<file path="config.mk">
export PLATFORM = asap7
export DESIGN_NAME = zion_basic_circuit_lib_skid_buf
export DESIGN_NICKNAME = d
export VERILOG_FILES = /design/src/rtl/zion_basic_circuit_lib_skid_buf.sv
export SDC_FILE = /design/constraint.sdc
export NUM_CORES = 1
export LEC_CHECK = 0
export BUFFER_PORTS_ARGS = -buffer_cell BUFx2_ASAP7_75t_R
export CORE_MARGIN = 1.2
export CORE_UTILIZATION = 59
export CORNER = TC
export DETAILED_ROUTE_END_ITERATION = 8
export GPL_TIMING_DRIVEN = 0
export PLACE_DENSITY = 0.85
export SYNTH_ARGS = -nofsm -noshare
export SYNTH_HDL_FRONTEND = slang
export SYNTH_SLANG_ARGS = --single-unit
</file>
<file path="constraint.sdc">
# times in ps, capacitances in fF
create_clock -name clk -period 395 [get_ports clk]
set_input_delay 79 -clock clk [delete_from_list [all_inputs] [get_ports clk]]
set_output_delay 79 -clock clk [all_outputs]
set_load 1 [all_outputs]
</file>
<file path="src/rtl/zion_basic_circuit_lib_skid_buf.sv">
// Two-entry valid/ready skid buffer with synchronous flush. Every output is a flop, so the
// ready path between neighbouring stages is cut here.

`ifndef ZION_BASIC_CIRCUIT_LIB_SKID_BUF_MACRO_GUARD
`define ZION_BASIC_CIRCUIT_LIB_SKID_BUF_MACRO_GUARD
`define ZionBasicCircuitLib_SkidBuf(UnitName,clk_MT,rst_MT,iClr_MT,iVld_MT,oRdy_MT,iDat_MT,oVld_MT,iRdy_MT,oDat_MT,oCnt_MT,INI_DATA_MT='0) \
   zion_basic_circuit_lib_skid_buf #(                                                   \
      .WIDTH_IN ($bits(iDat_MT)),                                                       \
      .WIDTH_OUT($bits(oDat_MT)),                                                       \
      .INI_DATA (INI_DATA_MT)                                                           \
   ) UnitName (                                                                         \
      .clk (clk_MT),                                                                    \
      .rst (rst_MT),                                                                    \
      .iClr(iClr_MT),                                                                   \
      .iVld(iVld_MT),                                                                   \
      .oRdy(oRdy_MT),                                                                   \
      .iDat(iDat_MT),                                                                   \
      .oVld(oVld_MT),                                                                   \
      .iRdy(iRdy_MT),                                                                   \
      .oDat(oDat_MT),                                                                   \
      .oCnt(oCnt_MT)                                                                    \
   );
`endif

module zion_basic_circuit_lib_skid_buf #(
   parameter int unsigned               WIDTH_IN  = 8,
   parameter int unsigned               WIDTH_OUT = 8,
   parameter logic [WIDTH_IN-1:0]       INI_DATA  = '0
) (
   input  logic                 clk,
   input  logic                 rst,
   input  logic                 iClr,
   input  logic                 iVld,
   output logic                 oRdy,
   input  logic [WIDTH_IN-1:0]  iDat,
   output logic                 oVld,
   input  logic                 iRdy,
   output logic [WIDTH_OUT-1:0] oDat,
   output logic [1:0]           oCnt
);

   typedef enum logic [1:0] {StEmpty, StBusy, StFull} state_e;

   state_e              state;
   logic [WIDTH_IN-1:0] mainDat;
   logic [WIDTH_IN-1:0] skidDat;
   logic                inFire;
   logic                outFire;

   // Handshake terms only use flopped outputs, so no input reaches an output combinationally.
   assign inFire  = iVld & oRdy;
   assign outFire = oVld & iRdy;
   assign oDat    = mainDat;

   always_ff @(posedge clk) begin
      if (rst || iClr) begin
         state   <= StEmpty;
         mainDat <= INI_DATA;
         skidDat <= INI_DATA;
         oVld    <= 1'b0;
         oRdy    <= 1'b1;
         oCnt    <= 2'd0;
      end else begin
         unique case (state)
            StEmpty: begin
               if (inFire) begin
                  state   <= StBusy;
                  mainDat <= iDat;
                  oVld    <= 1'b1;
                  oRdy    <= 1'b1;
                  oCnt    <= 2'd1;
               end
            end
            StBusy: begin
               if (inFire && outFire) begin
                  mainDat <= iDat;
               end else if (inFire) begin
                  // Downstream stalled: park the new beat behind the one on oDat.
                  state   <= StFull;
                  skidDat <= iDat;
                  oVld    <= 1'b1;
                  oRdy    <= 1'b0;
                  oCnt    <= 2'd2;
               end else if (outFire) begin
                  state   <= StEmpty;
                  oVld    <= 1'b0;
                  oRdy    <= 1'b1;
                  oCnt    <= 2'd0;
               end
            end
            StFull: begin
               if (outFire) begin
                  state   <= StBusy;
                  mainDat <= skidDat;
                  oVld    <= 1'b1;
                  oRdy    <= 1'b1;
                  oCnt    <= 2'd1;
               end
            end
            default: begin
               state   <= StEmpty;
               mainDat <= INI_DATA;
               skidDat <= INI_DATA;
               oVld    <= 1'b0;
               oRdy    <= 1'b1;
               oCnt    <= 2'd0;
            end
         endcase
      end
   end

`ifndef SYNTHESIS
   initial begin
      if (WIDTH_IN != WIDTH_OUT) begin
         $error("zion_basic_circuit_lib_skid_buf: WIDTH_IN (%0d) != WIDTH_OUT (%0d)",
                WIDTH_IN, WIDTH_OUT);
`ifdef CHECK_ERR_EXIT
         $finish;
`endif
      end
   end
`endif

endmodule
</file>
Yosys cells after proc, flatten, opt, wreduce, memory -nomap -nowiden
Cells that the tools add are included.
{"block": "classes", "eq_ne": 8, "mux": 22, "bitwise_logic": 3, "n_reduce_logical": 8}
{"op": "two-way mux 8 bit", "n": 4}
{"op": "case mux 8 bit (3 select lines)", "n": 1}
{"op": "case mux 8 bit (2 select lines)", "n": 1}
{"op": "two-way mux 2 bit", "n": 5}
{"op": "inequality test 2 bit (second input constant)", "n": 5}
{"op": "two-way mux 1 bit", "n": 8}
{"op": "case mux 1 bit (3 select lines)", "n": 2}
{"op": "case mux 2 bit (3 select lines)", "n": 1}
{"op": "AND reduction 3 bit", "n": 2}
{"op": "AND reduction 4 bit", "n": 1}
{"op": "inequality test 3 bit (second input constant)", "n": 1}
{"op": "AND 1 bit", "n": 2}
{"op": "equality test 2 x 1 -> 1 bit (second input constant)", "n": 1}
{"op": "equality test 2 bit (second input constant)", "n": 1}
{"op": "logical NOT 2 bit", "n": 1}
{"op": "AND reduction 2 bit", "n": 1}
{"op": "OR reduction 2 bit", "n": 1}
{"op": "logical AND 1 bit", "n": 1}
{"op": "logical OR 1 bit", "n": 1}
{"op": "inverter 1 bit", "n": 1}
{"block": "word_totals", "reg_bits": 20, "output_inout_bits": 12, "wordCells": 46}

Logic depth before layout (Yosys ltp)
Gate-level depths: netlist of run 1.
{"block": "logic_depth", "depth_word": 5, "ltp_mapped": 6, "ltp_nobuf": 4}

Worst setup path before layout of run 1
Ideal clock, no wire load.
{"block": "synth_path", "kind": "input to register", "startpoint": "input port iRdy", "endpoint": "register skidDat[2]", "arrival_time_ps": 196.1, "required_ps": 374.9, "path_slack_ps": 178.8, "stages": 5, "n_path_buf": 1, "cell_sequence": "INVx1 OA211x2 BUFx6f AND5x1 AO21x1"}
{"block": "synth_via", "elab_chain_cells": 4}
{"element": "start, declared", "line_no": "37", "rtl": "input logic iRdy,"}
{"element": "AND 1 bit", "line_no": "52", "rtl": "assign outFire = oVld & iRdy;"}
{"element": "logical AND 1 bit", "line_no": "75", "rtl": "if (inFire && outFire) begin"}
{"element": "inequality test 2 bit (no source line)"}
{"element": "AND reduction 3 bit (no source line)"}
{"element": "end signal, assigned", "line_no": "80", "rtl": "skidDat <= iDat;"}
{"element": "end, declared", "line_no": "46", "rtl": "logic [WIDTH_IN-1:0] skidDat;"}
No other way between the ends.
A chain may end at the register's enable or synchronous reset.

==> results.json, run 1 <==
{
  "die-area_um2": 58.6,
  "fmax_mhz": 3560,
  "worstHoldPathType": "in -> reg",
  "grt_max_degree": 13,
  "root_buffer": "BUFx2",
  "postCtsSetupBuffers": 0,
  "first_iter_violations": 26,
  "layout-drive-gt1-share": 0.425,
  "crit_arrival_ps": 202,
  "postRouteAntennaNets": 0,
  "hold_buffers": 0,
  "drv_slew": 0,
  "slew_headroom": 0.740,
  "start_util": 0.646,
  "insertion_delay_ps": 49,
  "worst_slew_pin_slew_ps": 83.3,
  "die_w_um": 7.65,
  "mappedNetlistNets": 138,
  "syn2layout_area_growth_pct": 19.0,
  "place.gp.congestion": 0.546,
  "async_reset_ff_frac": 0,
  "viasPerCell": 6.67,
  "setup_viol": 0,
  "cts_tree": "built",
  "io_pins": 25,
  "wl_m3_um": 141,
  "cts_max_level": 1,
  "crit_family": "buffers and inverters",
  "final.setup.tns_ps": 0,
  "firstDrtPassIters": 2,
  "path_max_fanout": 10,
  "critPathCaptureType": "output pin",
  "period_minus_slack_ps": 281,
  "grt_pass1_vias": 1193,
  "ys_top_cells_by_count": "20 x DFFHQNx1, 18 x OA21x2, 12 x AO21x1, 12 x INVx1, 10 x NAND2x1",
  "fin_nets": 167,
  "dpl.hpwl_um": 226,
  "post-route-period-util": 0.712,
  "yosysMostFrequentCell": "DFFHQNx1",
  "intPower_w": 0.0000833,
  "cp_data_required_time_ps": 316,
  "cp_cell_sequence": "BUFx6f > INVx1 > BUFx3 > BUFx2",
  "yosysWarnings": 1,
  "ir_drop_mv": 3.80,
  "switchingPower_w": 0.0000341,
  "yosysSeqAreaShare": 0.358,
  "routedWlPerCell_um": 1.66,
  "ys_seq_elements": 20,
  "core_area_um2": 25.2,
  "cts_made_buffers": 3,
  "p_per_area_mw_per_mm2": 6060,
  "vias": 1261,
  "yosys.area.top_type": "DFFHQNx1",
  "power.leakage_nw": 16.4,
  "p_sw_frac": 0.291,
  "yosysUniqueCellTypes": 25,
  "clk_path_buf_depth": 2,
  "synthFlopType": "DFFHQNx1",
  "critPathLaunchType": "register",
  "n_antenna_cell": 0,
  "comb_power_share": 0.216,
  "nFillCells": 146,
  "synth_top_area_frac": 0.358,
  "fp-row-count": 18,
  "fp.dieH_um": 7.65,
  "max_cap_viol_count": 0,
  "syn_area_um2": 16.3,
  "rsz0062_at_grt": "false",
  "finalHoldViolations": 0,
  "drt-total-wl_um": 314,
  "status": "complete, no violations",
  "dp.cells": 185,
  "criticalPathCategory": "reg -> out",
  "route.m4.wl_um": 30,
  "cts_resized": 0,
  "clock_skew_ps": 3.74,
  "clkSinkCount": 20,
  "wirelength_m2_um": 121,
  "syn_inst": 125,
  "critPathMaxStageDelay_ps": 59,
  "drc": 0,
  "fin_cells": 189,
  "clkPwrFrac": 0.248,
  "grtUsageTotal": 0.0676,
  "avgSynthCellArea_um2": 0.130,
  "p_seq_frac": 0.537,
  "worst-path-buf-inv": 4,
  "yosys-top-cells-area": "DFFHQNx1 36%, OA21x2 11%, AOI211x1 8.6%",
  "slowest_stage": "DFFHQNx1",
  "gr-total-overflow": 0,
  "grt_pass1_wl_um": 520,
  "clk_pin_slew_ps": 37,
  "io_buffers": 24
}
## area by class of cell
class,count,area (um^2),area share
well taps,36,1.05,0.0542
repair buffers,24,1.75,0.0903
plain buffers,9,0.904,0.0467
clock inverters,1,0.0729,0.00376
inverters,14,0.685,0.0354
flip-flops and latches,20,5.83,0.301
clock buffers,3,0.219,0.0113
multi-input cells,82,8.86,0.457
## cells by family (layout without fill, tap and decap cells)
kind of cell	Yosys count	count (layout)	share of synthesized area
compound gates	48	48	0.336
xor+xnor	1	1	0.0107
buf+inv	23	51	0.0976
flops	20	20	0.358
simple gates	33	33	0.198
## per-stage QoR
step,utilization,cell area [um^2],hold WS [ps],worst slack [ps],total power (W)
final,0.769,19.4,65.6,114,0.000117
after detailed placement,0.758,19.1,68.3,144,0.0000910
after global placement,0.758,19.1,67.7,143,0.0000908
after CTS,0.769,19.4,65.3,116,0.000118
after global routing,0.769,19.4,63.4,108,0.000121
after floorplan,-,16.3,66.5,179,0.0000845
## state kept, by name (all words and copies together), names as in the netlist
| signal | count |
|---|---|
| oDat | 8 |
| skidDat | 8 |
| state | 2 |
| oRdy | 1 |
| oVld | 1 |
## layout by cell type (no fill, tap or decap), drive strengths merged
cell	n
AND3	1
AO21	13
AOI21	1
OAI21	2
OR2	1
AO32	1
OA211	4
INV	15
OA21	18
AOI211	8
OAI22	1
AND2	1
DFFHQN	20
NOR2	10
BUF	36
AND4	1
NAND2	10
AND5	9
XOR2	1
## routing by layer
metal | part of all wire | track usage | vias to the layer above
M1 | - | - | 498
M6 | 0 | 0 | 0
M7 | 0 | 0 | -
M5 | 0.064 | 0.0376 | 0
M4 | 0.096 | 0.0191 | 18
M3 | 0.45 | 0.121 | 86
M2 | 0.39 | 0.155 | 659
## worst register-to-register path, delay by kind of cell (launching register included)
kind | cells | stage delay, ps
buffers and inverters | 1 | 23
DFF | 1 | 83
AOI/OAI and AO/OA | 2 | 67
and+or+nand+nor | 1 | 39
## worst paths after layout
kind | to | start | cells after the start | slack (ps)
max | oCnt[0] | state[0] | 4 | 114
min | skidDat[7] | iDat[7] | 3 | 66
max reg2reg | oDat[0] | state[1] | 4 | 168
min reg2reg | oDat[1] | oDat[1] | 2 | 67
## power groups by stage
stage	Combinational [W]	Sequential [W]	Clock (W)
floorplan	0.0000188	0.0000656	0
global placement	0.0000251	0.0000657	0
detailed placement	0.0000252	0.0000658	0
CTS	0.0000253	0.0000631	0.0000294
global route	0.0000266	0.0000632	0.0000311
finish	0.0000254	0.0000630	0.0000291
Note: power is estimated with default switching activity, not from simulation.
==> run 2, diff against run 1 <==
Settings changed: CORE_UTILIZATION 59 to 55, PLACE_DENSITY 0.85 to 0.81.
Clock period 395 ps to 291 ps, I/O delays scaled along.
==> run 2 against run 1 <==
Against the previous run:
- wire length down 2.2%
- sequential cell count stayed put
- largest power group unchanged
- setup slack worse by 80 ps
- final area rose by 0.30%
==> results.json, run 2 (same netlist as run 1, synthesis figures left out) <==
{
  "criticalPathCategory": "reg -> out",
  "path_max_fanout": 10,
  "fin_cells": 191,
  "hold_buffers": 0,
  "place.gp.congestion": 0.497,
  "dpl.hpwl_um": 225,
  "clk_pin_slew_ps": 38,
  "firstDrtPassIters": 3,
  "status": "complete, no violations",
  "grt_max_degree": 13,
  "cts_resized": 0,
  "clkSinkCount": 20,
  "critPathLaunchType": "register",
  "drc": 0,
  "cts_max_level": 1,
  "die-area_um2": 61.5,
  "slew_headroom": 0.724,
  "rrSetupSlack_ps": 65,
  "grtUsageTotal": 0.0638,
  "use_m2": 0.146,
  "r2r_start": "state[1]",
  "fp-row-count": 19,
  "viasPerCell": 6.45,
  "p_per_area_mw_per_mm2": 8200,
  "root_buffer": "BUFx2",
  "fmax_mhz": 3880,
  "period_minus_slack_ps": 258,
  "start_util": 0.594,
  "dp.cells": 187,
  "route.m4.wl_um": 29,
  "ir_drop_mv": 5.35,
  "layout-drive-gt1-share": 0.425,
  "first_iter_violations": 41,
  "crit_family": "buffers and inverters",
  "nFillCells": 150,
  "n_antenna_cell": 0,
  "clk_path_buf_depth": 2,
  "mostFrequentLayoutCell": "BUFx2",
  "cp_cell_sequence": "BUFx6f > INVx1 > BUFx3 > BUFx2",
  "crit_end": "oCnt[0]",
  "cts_made_buffers": 3,
  "crit_arrival_ps": 199,
  "rsz0062_at_grt": "false",
  "r2r_cells": 4,
  "critPathMaxStageDelay_ps": 59,
  "insertion_delay_ps": 47,
  "fp.dieH_um": 7.84,
  "finalHoldViolations": 0,
  "power.leakage_nw": 16.4,
  "syn2layout_area_growth_pct": 19.3,
  "hold_ws_ps": 45.1,
  "drt-total-wl_um": 307,
  "clock_skew_ps": 3.06,
  "routedWlPerCell_um": 1.61,
  "postRouteAntennaNets": 0,
  "slowest_stage": "DFFHQNx1",
  "worstHoldPathType": "in -> reg",
  "fin_area_um2": 19.4,
  "fin_nets": 167,
  "final.setup.tns_ps": 0,
  "worst-path-buf-inv": 4,
  "cp_data_required_time_ps": 233,
  "post-route-period-util": 0.885,
  "regArea_um2": 5.83,
  "max_cap_viol_count": 0,
  "drv_slew": 0,
  "core_area_um2": 27.4,
  "gr-total-overflow": 0,
  "wirelength_m2_um": 120,
  "layout.cells.most_common_list": "31 x BUFx2, 20 x DFFHQNx1, 18 x OA21x2",
  "wl_m3_um": 138,
  "grt.busiest_layer": "M2",
  "crit_start": "state[0]",
  "worst_slew_pin_slew_ps": 88.2,
  "grt_use_m3": 0.116,
  "grt_pass1_wl_um": 498,
  "grtUsagem4": 0.0213,
  "die_w_um": 7.84,
  "setup_viol": 0,
  "multi_input_area_um2": 8.86,
  "cts_tree": "built",
  "critPathCaptureType": "output pin",
  "dpl_cell_area_um2": 19.1,
  "io_pins": 25,
  "vias": 1232,
  "postCtsSetupBuffers": 0,
  "timing.rr.end": "oDat[1]",
  "grt_pass1_vias": 1140,
  "path_depth": 4,
  "io_buffers": 24
}
## run 2: report_power, final
part | internal [W] | switching, W | leakage (nW)
sequential | 0.0000839 | 0.00000169 | 4.42
combinational | 0.0000170 | 0.0000173 | 11.7
clock | 0.0000122 | 0.0000273 | 0.281
## run 2: layer usage
metal / share of wire / up-vias
M7: 0 / -
M6: 0 / 0
M5: 0.062 / 0
M4: 0.094 / 17
M3: 0.45 / 82
M2: 0.39 / 634
M1: - / 499
## run 2: worst min-delay path, stage by stage
cell    delay, ps
BUFx2          16
AND5x1         22
AO21x1         17
## run 2: worst min-delay path by stage
| stage | startpoint | cells after the start | endpoint |
|---|---|---|---|
| 2_1_floorplan | oDat[0] | 2 | oDat[0] |
| 3_5_place_dp | oDat[0] | 2 | oDat[0] |
| 5_1_grt | iDat[3] | 3 | skidDat[3] |
| 3_3_place_gp | oDat[6] | 2 | oDat[6] |
| 6_report | iDat[1] | 3 | skidDat[1] |
| 4_1_cts | iDat[3] | 3 | skidDat[3] |
## run 2: cell type report
type	count	share of cell area
Clock buffer	3	0.0113
Tap cell	38	0.0570
Timing Repair Buffer	24	0.0900
Multi-Input combinational cell	82	0.456
Inverter	14	0.0353
Buffer	9	0.0465
Clock inverter	1	0.00375
Sequential cell	20	0.300
## run 2: per-stage QoR
| step | worst slack (ps) | power, W | utilization |
|---|---|---|---|
| after CTS | 33.9 | 0.000160 | 0.709 |
| final | 33.5 | 0.000159 | 0.709 |
| after floorplan | 83.9 | 0.000115 | - |
| after global routing | 27.4 | 0.000164 | 0.709 |
| after detailed placement | 59.0 | 0.000124 | 0.698 |
| after global placement | 59.1 | 0.000123 | 0.698 |
==> run 3, diff against run 2 <==
Settings changed: CORE_UTILIZATION 55 to 57, CTS_BUF_LIST set to BUFx8_ASAP7_75t_R, PLACE_DENSITY 0.81 to 0.83.
==> run 3 against run 2 <==
Against the previous run:
- sequential share of layout area down 0.47 points
- clock power is 64% higher
- wire length is 2.9% higher
- hold slack better by 9.7 ps
- non-clock buffer count stayed put
- critical path depth unchanged
- maximum frequency increased by 3.2%
==> results.json, run 3 (same netlist as run 1, synthesis figures left out) <==
{
  "setup_slack_ps": 41.5,
  "fin_nets": 167,
  "clkSinkCount": 20,
  "worst_slew_pin_slew_ps": 85.3,
  "postRouteAntennaNets": 0,
  "routedWlPerCell_um": 1.65,
  "layout-drive-gt1-share": 0.425,
  "core_area_um2": 27.1,
  "fp.dieH_um": 7.75,
  "postCtsSetupBuffers": 0,
  "path_max_fanout": 10,
  "firstDrtPassIters": 3,
  "nFillCells": 159,
  "n_antenna_cell": 0,
  "cp_data_required_time_ps": 233,
  "first_iter_violations": 46,
  "dp_slack_ps": 58.7,
  "fin_util": 0.727,
  "ir_drop_mv": 6.41,
  "critPathMaxStageDelay_ps": 53,
  "layout.cells.most_common_list": "28 x BUFx2, 20 x DFFHQNx1, 18 x OA21x2",
  "gr-total-overflow": 0,
  "rsz0062_at_grt": "false",
  "grt_pass1_wl_um": 512,
  "criticalPathCategory": "reg -> out",
  "setup_viol": 0,
  "clk_path_buf_depth": 2,
  "drt-total-wl_um": 316,
  "die-area_um2": 60.0,
  "grt_max_degree": 13,
  "mostFrequentLayoutCell": "BUFx2",
  "final.setup.tns_ps": 0,
  "hold_buffers": 0,
  "root_buffer": "BUFx8",
  "fin_area_um2": 19.7,
  "critPathCaptureType": "output pin",
  "power.total_w": 0.000186,
  "viasPerCell": 6.70,
  "clock_skew_ps": 1.32,
  "insertion_delay_ps": 45,
  "syn2layout_area_growth_pct": 21.2,
  "fmax_mhz": 4010,
  "worstHoldPathType": "in -> reg",
  "io_pins": 25,
  "place.gp.congestion": 0.499,
  "cts_made_buffers": 3,
  "clk_pin_slew_ps": 16,
  "slew_headroom": 0.733,
  "critPathLaunchType": "register",
  "worst-path-buf-inv": 4,
  "period_minus_slack_ps": 250,
  "grt_pass1_vias": 1227,
  "max_cap_viol_count": 0,
  "cts_resized": 0,
  "crit_family": "buffers and inverters",
  "post-route-period-util": 0.858,
  "crit_start": "state[0]",
  "power.leakage_nw": 16.9,
  "die_w_um": 7.75,
  "finalHoldViolations": 0,
  "status": "complete, no violations",
  "p_per_area_mw_per_mm2": 9420,
  "r2r_start": "state[1]",
  "io_buffers": 24,
  "grtUsageTotal": 0.0660,
  "dpl_cell_area_um2": 19.1,
  "cp_cell_sequence": "BUFx6f > INVx1 > BUFx3 > BUFx2",
  "dpl.hpwl_um": 231,
  "hold_start": "iDat[4]",
  "drv_slew": 0,
  "vias": 1280,
  "cts_tree": "built",
  "start_util": 0.600,
  "crit_arrival_ps": 191,
  "drc": 0,
  "slowest_stage": "DFFHQNx1",
  "cts_max_level": 1,
  "fp-row-count": 19
}
-- run 3: cell count changes in the layout (fill, tap and decap cells not counted) --
cell,change
BUFx8,+3
BUFx2,-3
-- run 3: stage by stage --
step | hold slack (ps) | cells
finish | 54.8 | 191
global route | 55.0 | 191
CTS | 54.8 | 191
detailed placement | 67.7 | 187
global placement | 67.5 | 187
floorplan | 66.5 | 125
-- run 3: metal layers --
layer / track usage / vias to the layer above / wire, um
M1: - / 498 / -
M2: 0.135 / 678 / 110
M3: 0.133 / 87 / 154
M4: 0.0266 / 17 / 34
M5: 0.0273 / 0 / 16
M6: 0 / 0 / 0
M7: 0 / - / 0
-- run 3: path summary, 6_finish.rpt --
kind | endpoint | slack, ps | cells past startpoint
max reg2reg | oDat[1] | 71 | 4
min | skidDat[4] | 55 | 3
min reg2reg | oDat[5] | 68 | 2
max | oCnt[0] | 41 | 4
-- run 3: worst register-to-register path, stage delays in order, from the launching register on --
cell      delay [ps]
DFFHQNx1          77
INVx3             22
AOI21x1           46
NOR2x2            39
AOI211x1          22
-- run 3: report_power, final --
group | switching, W | internal (W) | total (W)
logic | 0.0000175 | 0.0000170 | 0.0000345
registers | 0.00000168 | 0.0000850 | 0.0000866
clock network | 0.0000283 | 0.0000365 | 0.0000649
-- run 3: area by class of cell --
| cell class | instances | area, um^2 | area share |
|---|---|---|---|
| timing repair buffer | 24 | 1.75 | 0.0886 |
| buffer | 9 | 0.904 | 0.0458 |
| clock inverter | 1 | 0.0729 | 0.00369 |
| sequential | 20 | 5.83 | 0.295 |
| inverter | 14 | 0.685 | 0.0347 |
| multi-input combinational | 82 | 8.86 | 0.449 |
| tap | 38 | 1.11 | 0.0561 |
| clock buffer | 3 | 0.525 | 0.0266 |
